==> config.mk <==
export PLATFORM = ihp-sg13g2
export DESIGN_NAME = shift_req_arbiter
export DESIGN_NICKNAME = d
export VERILOG_FILES = /design/src/rtl/shift_req_arbiter.sv
export SDC_FILE = /design/constraint.sdc
export NUM_CORES = 1
export LEC_CHECK = 0
export BUFFER_PORTS_ARGS = -buffer_cell sg13g2_buf_2
export CORE_ASPECT_RATIO = 1.2
export CORE_MARGIN = 20
export CORE_UTILIZATION = 28
export CTS_CLUSTER_DIAMETER = 150
export DETAILED_ROUTE_END_ITERATION = 10
export PLACE_DENSITY = 0.42
export SLEW_MARGIN = 20
export SYNTH_ARGS = -nofsm -noshare
export SYNTH_HDL_FRONTEND = slang
export SYNTH_SLANG_ARGS = --single-unit
==> constraint.sdc <==
create_clock -name clk -period 2.7 [get_ports clk]
set_input_delay 0.81 -clock clk [delete_from_list [all_inputs] [get_ports clk]]
set_output_delay 0.81 -clock clk [all_outputs]
set_load 0.005 [all_outputs]
==> src/rtl/shift_req_arbiter.sv <==
// Two-port round-robin arbiter in front of one 16-bit shifter (SLL/SRA/ROR/pass).
// One operation in flight; the result is registered and held until the owner takes it.
module shift_req_arbiter #(
   parameter logic FIRST_PRIO = 1'b0
) (
   input  logic        clk,
   input  logic        rst,
   input  logic [1:0]  req_valid,
   output logic [1:0]  req_ready,
   input  logic [1:0]  req_op0,
   input  logic [15:0] req_a0,
   input  logic [15:0] req_b0,
   input  logic [1:0]  req_op1,
   input  logic [15:0] req_a1,
   input  logic [15:0] req_b1,
   output logic [1:0]  resp_valid,
   input  logic [1:0]  resp_ready,
   output logic [15:0] resp_data,
   output logic [15:0] op_count
);

   typedef enum logic [1:0] {IDLE, EXEC, RESP} state_t;

   state_t      state_q, state_d;
   logic        last_grant_q;
   logic        owner_q;
   logic [1:0]  op_q;
   logic [15:0] a_q;
   logic [3:0]  sh_q;
   logic [15:0] resp_data_q;
   logic [15:0] op_count_q;

   logic        grant;
   logic        grant_valid;
   logic        accept;
   logic        resp_done;
   logic [15:0] shift_result;
   logic [31:0] rot_wide;
   logic        unused_b_hi;

   assign unused_b_hi = ^{req_b0[15:4], req_b1[15:4]};

   // Under contention the requester that did not win last time gets the grant.
   always_comb begin
      grant_valid = |req_valid;
      grant       = 1'b0;
      case (req_valid)
         2'b01:   grant = 1'b0;
         2'b10:   grant = 1'b1;
         2'b11:   grant = ~last_grant_q;
         default: grant = 1'b0;
      endcase
   end

   always_comb begin
      state_d    = state_q;
      req_ready  = 2'b00;
      resp_valid = 2'b00;
      accept     = 1'b0;
      resp_done  = 1'b0;
      case (state_q)
         IDLE: begin
            if (grant_valid) begin
               req_ready = grant ? 2'b10 : 2'b01;
               accept    = 1'b1;
               state_d   = EXEC;
            end
         end
         EXEC: state_d = RESP;
         RESP: begin
            resp_valid = owner_q ? 2'b10 : 2'b01;
            if (resp_ready[owner_q]) begin
               resp_done = 1'b1;
               state_d   = IDLE;
            end
         end
         default: state_d = IDLE;
      endcase
   end

   // Rotation is done on a doubled copy so a zero amount needs no special case.
   always_comb begin
      rot_wide     = {a_q, a_q} >> sh_q;
      shift_result = a_q;
      case (op_q)
         2'b00:   shift_result = a_q << sh_q;
         2'b01:   shift_result = $signed(a_q) >>> sh_q;
         2'b10:   shift_result = rot_wide[15:0];
         default: shift_result = a_q;
      endcase
   end

   always_ff @(posedge clk) begin
      if (rst) begin
         state_q      <= IDLE;
         last_grant_q <= ~FIRST_PRIO;
         owner_q      <= 1'b0;
         op_q         <= 2'b00;
         a_q          <= 16'h0000;
         sh_q         <= 4'h0;
         resp_data_q  <= 16'h0000;
         op_count_q   <= 16'h0000;
      end else begin
         state_q <= state_d;
         if (accept) begin
            last_grant_q <= grant;
            owner_q      <= grant;
            op_q         <= grant ? req_op1 : req_op0;
            a_q          <= grant ? req_a1 : req_a0;
            sh_q         <= grant ? req_b1[3:0] : req_b0[3:0];
         end
         if (state_q == EXEC) begin
            resp_data_q <= shift_result;
         end
         if (resp_done) begin
            op_count_q <= op_count_q + 16'd1;
         end
      end
   end

   assign resp_data = resp_data_q;
   assign op_count  = op_count_q;

endmodule

Yosys cells after proc, flatten, opt, wreduce, memory -nomap -nowiden
Cells that the tools add are included.
{"block": "word_totals", "output_inout_bits": 36, "input_bits": 74, "register_bits": 58, "elab_cells": 45}
{"block": "classes", "n_bitwise": 1, "mux": 19, "add_sub_neg": 1, "eq_ne": 8, "n_shift": 3, "reduce_logical": 4, "order_cmp": 1}
{"op": "16-bit case mux with 3 select lines", "count": 1}
{"op": "32-bit by 4-bit right shift with 16-bit output", "count": 1}
{"op": "16-bit by 1-bit adder with 16-bit output, second input constant", "count": 1}
{"op": "16-bit 2-to-1 mux", "count": 1}
{"op": "2-bit 2-to-1 mux", "count": 8}
{"op": "16-bit by 4-bit << shifter with 16-bit output", "count": 1}
{"op": "16-bit by 4-bit >>> shifter with 16-bit output", "count": 1}
{"op": "2-bit == test, second input constant", "count": 4}
{"op": "1-bit 2-to-1 mux", "count": 6}
{"op": "2-bit case mux with 3 select lines", "count": 1}
{"op": "2-bit by 1-bit == test with 1-bit output, second input constant", "count": 2}
{"op": "2-bit logical NOT", "count": 2}
{"op": "4-bit 2-to-1 mux", "count": 1}
{"op": "2-bit inequality test, second input constant", "count": 2}
{"op": "1-bit by 2-bit less-than comparator with 1-bit output, second input constant", "count": 1}
{"op": "1-bit case mux with 2 select lines", "count": 1}
{"op": "2-bit AND reduction", "count": 1}
{"op": "2-bit OR reduction", "count": 1}
{"op": "1-bit inverter", "count": 1}

Longest topological paths before layout
Gate-level depths: netlist (run 1).
{"block": "logic_depth", "ltp_word": 5, "depth_mapped": 9, "ltp_nobuf": 5}

Worst setup path before layout (run 1)
No wires, ideal clock.
{"block": "synth_timing", "path_kind": "input to output", "start": "input req_valid[0]", "end": "output req_ready[0]", "slack_ns": 0.613, "arrival_ns": 1.277, "stages": 5, "required_time_ns": 1.890, "path_buffers": 3, "cell_sequence": "o21ai_1 > buf_1 > nor2b_1 > buf_2 > buf_1"}
{"block": "synth_via", "elab_chain_len": 5}
{"item": "start, declared", "line_no": "8", "text": "input logic [1:0] req_valid,"}
{"item": "2-bit == test", "line_no": "47", "text": "case (req_valid)"}
{"item": "1-bit case mux with 2 select lines", "line_no": "47"}
{"item": "2-bit 2-to-1 mux", "line_no": "64", "text": "req_ready = grant ? 2'b10 : 2'b01;"}
{"item": "2-bit 2-to-1 mux (*)", "line_no": "63", "text": "if (grant_valid) begin"}
{"item": "2-bit 2-to-1 mux (*)", "line_no": "61", "text": "case (state_q)"}
{"item": "end, declared", "line_no": "9", "text": "output logic [1:0] req_ready,"}
Mark *: on every way between the ends. The rest lies on a longest branch, timed or not.

Worst setup path after layout (run 1)
Ends and elaborated chain as after synthesis.

==> impl_results.md, run 1 <==
- Worst Path Max Fanout: 7
- Detail Route Antenna Nets: 0
- Hold-fix buffers, CTS: 0
- Post-CTS setup buffer count: 0
- Failing checks: max-fanout violations
- Worst Path Buf+Inv: 2
- Vias in the first global route: 4653
- Area delta synth->final: 22.4%
- Row Count: 49
- CTS tree: done
- Routed WL per cell: 33.2 um
- Post-Layout Cell Count: 664
- Avg Vias per Cell: 6.55
- Int Power: 0.00244 W
- Fraction of the yosys area taken by sequential cells: 34.1%
- CP Data Arrival Time: 1.38 ns
- RSZ-0062 raised after global routing: no
- # setup viols final: 0
- DRC: 0
- Number of diodes: 0
- Final core occ: 35.0%
- Status: complete, but fails checks
- Max-fanout violation count: 1
- Gr usage total: 6.68%
- 1st-pass router iterations: 4
- Nets@finish: 734
- Tapcells: 0
- Post-synthesis instance area: 8330 sq um
- Number of max-cap violations: 0
- Worst R2R Setup Slack: 0.99 ns
- Crit. End Element: output port
- CTS buffer count: 17
- Setup TNS: 0 ns
- GRT overflow: 0
- Min-delay worst type: reg -> reg
- P_leak: 1230 nW
- First-pass GRT wire length: 33500 um
- IO buf count: 85
- Clock Tree Root: buf_8
- Switching power: 0.000728 W
- Fmax: 458 MHz
- Detailed Route Iter0 Violations: 173
- Hold Violations, Final: 0
- Slowest cell on the critical path: o21ai_1
- Power share of the clock group: 39.6%
- Average cell area after synthesis: 16.9 sq um
- Initial antenna violation count: 0
- Cell variety after synth: 33
- CP Data Required Time: 1.89 ns
- Number of synthesized register bits: 58
- Fill count: 1903
- Post-placement cell count: 641
- CTS Buffer Depth: 2
- Worst path cell trace: buf_2 > o21ai_1 > nor2b_1 > buf_2
- Combinational share of power: 19.6%
- Hold_sp: last_grant_q
- Core Footprint: 29100 sq um
- Slowest Stage Delay on Critical Path: 0.29 ns
- Initial Util: 28.6%
- Most common cell after layout, fill and taps aside: buf_2
- Min Tclk post-route: 2.19 ns
- Pins Over Slew Limit: 0
- Worst Hold Margin: 0.333 ns
- Yosys warning count: 1
- Commonest non-fill, non-tap cells in the layout: 86 x buf_2, 66 x buf_1, 58 x dfrbpq_1, 58 x tiehi, 44 x a21oi_1
- Critical R2R Launch: sh_q[1]
- Die Ht: 229 um
- Placed cell area: 9410 sq um
- Sequential power share: 40.8%
- Die Wd: 197 um
- Slew headroom: 85.7%
- Clock transition at path regs: 0.03 ns
- Post-route clock skew: 0.00798 ns
- VDD IR max: 4.95 mV
- CP Launch Point: req_valid[0]
- Die Area: 45200 sq um
- Share of layout cells above drive strength 1: 16.4%
- H-tree depth: 4
- Fin area: 10200 sq um
- Worst-margin pin slew: 0.359 ns
- Num ports: 110
- Largest net degree at the start of global routing: 17
- CTS sink count: 58
- PwrDens: 311 nW/um^2
- Synth Instances: 494
- Via count: 4350
- Post_cts resized: 0
- Final WL: 22100 um
- Clock Latency Late Sink: 0.30 ns
- Detailed placer's ending HPWL: 17700 um
- CP Launch Type: input pin
- Top Family by Delay on Critical Path: compound AO/OA/AOI/OAI gates
- CP Class: in -> out
- Worst path most repeated cell: buf_2
- Final period util: 80.9%
- Routability-driven placement congestion ratio: 0.552
- Switch share: 22.9%
layout make-up:
type	count	area [sq um]	share of cell area [%]
timing repair buffer	153	1270	12.5
clock buffer	17	749	7.35
sequential	58	2840	27.9
tie	58	421	4.13
clock inverter	6	32.7	0.321
multi-input combinational	365	4830	47.4
inverter	7	38.1	0.374
worst register-to-register path, stage by stage (launching register included):
cell	delay [ns]
dfrbpq_1	0.28
buf_1	0.27
buf_1	0.26
mux2_1	0.23
mux2_1	0.12
mux2_1	0.13
a221oi_1	0.14
a221oi_1	0.13
final timing paths:
path / to / cells past startpoint
hold reg to reg: last_grant_q / 2
setup reg to reg: resp_data[10] / 7
setup / recovery: req_ready[0] / 4
hold / removal: last_grant_q / 2
per-stage QoR:
stage,total power (W),setup WS (ns)
2_1_floorplan,0.00175,0.613
3_3_place_gp,0.00193,0.526
3_5_place_dp,0.00193,0.519
4_1_cts,0.00320,0.512
5_1_grt,0.00331,0.468
6_report,0.00317,0.515
registers in the layout (all words and copies together), names as in the netlist:
| register | cells |
|---|---|
| op_q | 2 |
| last_grant_q | 1 |
| a_q | 16 |
| owner_q | 1 |
| resp_data | 16 |
| op_count | 16 |
| state_q | 2 |
| sh_q | 4 |
power by group through the flow:
| stage | sequential (W) | combinational, W | clock [W] |
|---|---|---|---|
| floorplan | 0.00127 | 0.000477 | 0 |
| global route | 0.00130 | 0.000678 | 0.00133 |
| CTS | 0.00130 | 0.000623 | 0.00128 |
| global placement | 0.00130 | 0.000622 | 0 |
| finish | 0.00129 | 0.000622 | 0.00126 |
| detailed placement | 0.00131 | 0.000620 | 0 |
cells in the mapped netlist:
master    count  area (sq um)
dfrbpq_1     58          2840
nor4_1        2          21.8
nor2b_2       1          12.7
buf_8         4          94.3
inv_1         7          38.1
nand3_1      15           136
and4_1        5          72.6
buf_1        36           261
nand2_2       1          10.9
nor2_1       35           254
tiehi         1          7.26
nand2_1      39           283
a21o_1        6          76.2
a221oi_1     20           290
mux4_1       32          1220
buf_2        15           136
or3_1         2          25.4
nor3_2        3          49.0
or2_1         5          45.4
nor3_1        8          72.6
nand2b_1      4          36.3
and2_1       13           118
a21oi_1      44           399
xor2_1       10           145
xnor2_1       6          87.1
a22oi_1      29           315
nor2b_1      11          99.8
buf_4         8           116
o21ai_1      25           227
nand4_1       5          54.4
mux2_1       41           744
and3_1        2          25.4
nand3b_1      1          12.7
logic make-up after synthesis:
kind of cell,count (synthesis),synth area share (%)
other,1,0.0872
and+or+nand+nor,152,16.0
DFF,58,34.1
xor gates and xnor gates,16,2.79
AOI/OAI and AO/OA,124,15.7
buffers and inverters,70,7.76
muxes,73,23.6
metal layers:
metal   share of wire (%)  up-vias  wire length [um]  track usage (%)
Metal1                  -     2182                 -                -
Metal4                4.8        0              1070            0.229
Metal2                 49     2040             10800             16.2
Metal3                 46      128             10100             10.9
Metal5                  0        -                 0                0
Power figures use the tool's default switching activity.
==> run 2, diff against run 1 <==
- PLACE_DENSITY: 0.42 -> 0.44
- clock period: 2.7 -> 1.9 ns (I/O delays scaled with it)
==> run 2 against run 1 <==
The run still ends with max-fanout violations unresolved. Core utilization up 0.26 points. Register-to-register slack worse by 0.65 ns. Flip-flop and latch count unchanged. Count of clock-buffer cells in the layout unchanged. Sequential power up 43%.
==> impl_results.md, run 2 (synthesis gave the netlist of run 1 again) <==
- P_leak: 1220 nW
- 1st-pass router iterations: 4
- Slew headroom: 87.7%
- Pins Over Slew Limit: 0
- Die Area: 45200 sq um
- Post_cts resized: 0
- Hold Violations, Final: 0
- Row Count: 49
- Tapcells: 0
- Crit. End Element: output port
- # setup viols final: 0
- CP Data Arrival Time: 0.99 ns
- Die Wd: 197 um
- RSZ-0062 raised after global routing: no
- Number of max-cap violations: 0
- Worst setup margin: 0.336 ns
- Worst-margin pin slew: 0.309 ns
- Metal3 Usage GRT: 10.4%
- Fill count: 1936
- CP Data Required Time: 1.33 ns
- Min-delay worst type: reg -> reg
- Number of diodes: 0
- Switching power: 0.00100 W
- DRT Metal2 WL: 10900 um
- CP Class: in -> out
- Worst Path Max Fanout: 2
- Max-fanout violation count: 1
- Clock transition at path regs: 0.03 ns
- Die Ht: 229 um
- Failing checks: max-fanout violations
- Avg Vias per Cell: 6.38
- Commonest non-fill, non-tap cells in the layout: 91 x buf_2, 67 x buf_1, 58 x dfrbpq_1, 58 x tiehi, 44 x a21oi_1
- Routed wl Metal3: 9780 um
- Clock Tree Root: buf_8
- Final WL: 21400 um
- Most common cell after layout, fill and taps aside: buf_2
- Post-CTS setup buffer count: 0
- Final period util: 82.3%
- Post-placement cell count: 648
- Combinational share of power: 19.7%
- Nets@finish: 741
- Post-route clock skew: 0.00340 ns
- Int Power: 0.00348 W
- First-pass GRT wire length: 32100 um
- Metal4 Use GR: 0%
- Initial Util: 28.6%
- Gr usage total: 6.41%
- DRC: 0
- Detailed placer's ending HPWL: 17400 um
- CTS sink count: 58
- Routability-driven placement congestion ratio: 0.558
- Fmax: 639 MHz
- Global-route track usage on Metal2: 15.9%
- Post-Place Setup Slack: 0.253 ns
- PwrDens: 437 nW/um^2
- Gr busiest metal: Metal2
- Via count: 4281
- CTS buffer count: 17
- Initial antenna violation count: 0
- Setup TNS: 0 ns
- Status: complete, but fails checks
- Detail Route Antenna Nets: 0
- VDD IR max: 6.06 mV
- WL Metal4: 689 um
- Switch share: 22.4%
- Detailed Route Iter0 Violations: 219
- Sequential power share: 41.1%
- GRT overflow: 0
- CTS Buffer Depth: 2
- Min Tclk post-route: 1.56 ns
- Hold-fix buffers, CTS: 0
- Worst Hold Margin: 0.332 ns
- IO buf count: 85
- Vias in the first global route: 4438
- Core Footprint: 29100 sq um
- Area delta synth->final: 23.3%
- Share of layout cells above drive strength 1: 17.1%
- Clock Latency Late Sink: 0.29 ns
- Largest net degree at the start of global routing: 17
- Post-Layout Cell Count: 671
- Power share of the clock group: 39.2%
- CTS tree: done
- Num ports: 110
- Routed WL per cell: 31.8 um
- H-tree depth: 4
- CP Launch Type: input pin
## run 2: area by class of cell
cell class	instances	area [sq um]	area share (%)
tie	58	421	4.10
timing repair buffer	160	1350	13.1
clock buffer	17	749	7.30
clock inverter	6	32.7	0.318
sequential	58	2840	27.7
inverter	7	38.1	0.371
multi-input combinational	365	4830	47.1
## run 2: worst max-delay path: stages
cell	delay, ns
buf_2	0.06
nand2_1	0.05
nand2_1	0.06
nor2b_1	0.13
buf_2	0.11
## run 2: path summary, 6_finish.rpt
kind / startpoint / endpoint / slack [ns] / cells past startpoint
worst max register to register: sh_q[1] / resp_data[9] / 0.34 / 7
worst max-delay path: req_valid[0] / req_ready[0] / 0.34 / 5
worst min-delay path: op_count[13] / op_count[13] / 0.33 / 2
worst min register to register: op_count[13] / op_count[13] / 0.33 / 2
## run 2: layer usage
metal	part of all wire, %	vias to the layer above
Metal2	51	1998
Metal1	-	2204
Metal3	46	79
Metal5	0	-
Metal4	3.2	0
## run 2: power by group through the flow
| stage | Clock [W] | Sequential [W] | Combinational [W] |
|---|---|---|---|
| 2_1_floorplan | 0 | 0.00181 | 0.000677 |
| 3_3_place_gp | 0 | 0.00186 | 0.000879 |
| 3_5_place_dp | 0 | 0.00186 | 0.000879 |
| 4_1_cts | 0.00180 | 0.00185 | 0.000882 |
| 5_1_grt | 0.00186 | 0.00186 | 0.000958 |
| 6_report | 0.00176 | 0.00185 | 0.000883 |
## run 2: through the flow
step	instance area (sq um)	total power, W	utilization [%]
floorplan	8740	0.00249	-
global placement	9480	0.00274	32.6
detailed placement	9480	0.00274	32.6
CTS	10300	0.00453	35.3
global route	10300	0.00468	35.3
finish	10300	0.00449	35.3
==> run 3, diff against run 2 <==
- clock period: 1.9 -> 1.4 ns (I/O delays scaled with it)
==> run 3 against run 2 <==
The flow still finishes with violations (max-fanout violations). Final cell count grew 7.2%. Clock skew barely moved. Flip-flop and latch count did not move. Sequential share of layout area decreased by 1.6 points. Wire length grew 2.4%. Register-to-register slack got worse by 0.27 ns. Sequential power increased by 35%. Critical path depth up 2. Power up 39%. Count of clock-buffer cells in the layout unchanged. Critical path type is now reg -> reg.
==> impl_results.md, run 3 (synthesis gave the netlist of run 1 again) <==
- CTS tree: done
- Crit. End Element: flop
- Clock Latency Late Sink: 0.30 ns
- Core Footprint: 29100 sq um
- CP Data Arrival Time: 1.51 ns
- CP Launch Type: flop
- Detailed Route Iter0 Violations: 210
- Post-Layout Cell Count: 719
- PwrDens: 572 nW/um^2
- Routed WL per cell: 30.4 um
- Pins Over Slew Limit: 0
- Die Wd: 197 um
- Top Family by Delay on Critical Path: multiplexers
- Worst Path Max Fanout: 8
- Post-placement cell count: 692
- Min-delay worst type: in -> reg
- Worst-margin pin slew: 0.306 ns
- CTS Buffer Depth: 2
- 1st-pass router iterations: 4
- Die Area: 45200 sq um
- DRC: 0
- Via count: 4451
- Number of diodes: 0
- CP Data Required Time: 1.58 ns
- Detailed placer's ending HPWL: 17800 um
- Max-fanout violation count: 1
- IO buf count: 85
- Hold-fix buffers, CTS: 0
- CTS buffer count: 17
- Status: complete, but fails checks
- GRT overflow: 0
- Nets@finish: 789
- Initial Util: 28.6%
- Vias in the first global route: 4910
- Fmax: 751 MHz
- P_leak: 1190 nW
- Commonest non-fill, non-tap cells in the layout: 101 x buf_2, 85 x buf_1, 58 x tiehi
- Slowest cell on the critical path: mux4_1
- Num ports: 110
- Routability-driven placement congestion ratio: 0.551
- Most common cell after layout, fill and taps aside: buf_2
- Slew headroom: 87.8%
- First-pass GRT wire length: 34000 um
- Worst Path Buf+Inv: 2
- Worst path cell trace: buf_8 > buf_1 > mux4_1 > mux2_1 > o21ai_1 > and4_1 > nor3_1
- Post-route clock skew: 0.00358 ns
- Failing checks: max-fanout violations
- Row Count: 49
- Gr usage total: 6.74%
- H-tree depth: 4
- Hold Violations, Final: 0
- Detail Route Antenna Nets: 0
- Min Tclk post-route: 1.33 ns
- # setup viols final: 0
- Share of layout cells above drive strength 1: 20.7%
- Tapcells: 0
- Number of max-cap violations: 0
- Avg Vias per Cell: 6.19
- Clock transition at path regs: 0.03 ns
- Final period util: 95.1%
- VDD IR max: 9.37 mV
- Largest net degree at the start of global routing: 17
- Final WL: 21900 um
- RSZ-0062 raised after global routing: no
- Slowest Stage Delay on Critical Path: 0.28 ns
- Initial antenna violation count: 0
- Die Ht: 229 um
- CP Class: reg -> reg
- CTS sink count: 58
- Setup TNS: 0 ns
- Clock Tree Root: buf_8
- Fin area: 10900 sq um
- Area delta synth->final: 31.0%
- Placed cell area: 10100 sq um
## run 3: worst register-to-register path, stage by stage, from the launching register on
cell and delay (ns):
dfrbpq_1 0.20, buf_8 0.10, buf_1 0.12, mux4_1 0.28, mux2_1 0.17, o21ai_1 0.12
and4_1 0.18, nor3_1 0.05
## run 3: path summary, 6_finish.rpt
check        slack [ns]      endpoint  cells past startpoint    startpoint
max reg2reg        0.07  resp_data[4]                      7       sh_q[1]
min                0.29       a_q[10]                      3    req_a1[10]
max                0.07  resp_data[4]                      7       sh_q[1]
min reg2reg        0.33  op_count[13]                      2  op_count[13]
## run 3: metrics by stage
| step | setup slack, ns | util, % | hold slack [ns] | power [W] |
|---|---|---|---|---|
| after global routing | 0.00209 | 37.5 | 0.272 | 0.00650 |
| after global placement | 0.0402 | 34.7 | 0.319 | 0.00385 |
| after detailed placement | 0.0245 | 34.7 | 0.319 | 0.00385 |
| after CTS | 0.0238 | 37.4 | 0.269 | 0.00629 |
| after floorplan | 0.0933 | - | 0.305 | 0.00337 |
| final | 0.0691 | 37.5 | 0.293 | 0.00624 |
## run 3: metal layers
metal   track usage (%)  wire length (um)  vias to the layer above
Metal5                0                 7                        -
Metal4            0.189               578                        2
Metal3             11.1             10200                       80
Metal2             16.2             11100                     2071
Metal1                -                 -                     2298
## run 3: area by class of cell
type                       instances  area [sq um]
sequential                        58          2840
clock inverter                     6          32.7
clock buffer                      17           749
multi-input combinational        365          4840
inverter                           7          38.1
fill                            1910         18200
tie                               58           421
timing repair buffer             208          1980
## run 3: timing repair
item,4_1_cts,5_1_grt
setup endpoints to repair,1,7
hold endpoints to repair,0,0
pin swaps,0,2
resized for setup,0,8
setup buffers,2,2
## run 3: power breakdown
| part | internal, W | switching (W) |
|---|---|---|
| clock | 0.00172 | 0.000674 |
| sequential | 0.00240 | 0.0000914 |
| combinational | 0.000714 | 0.000633 |
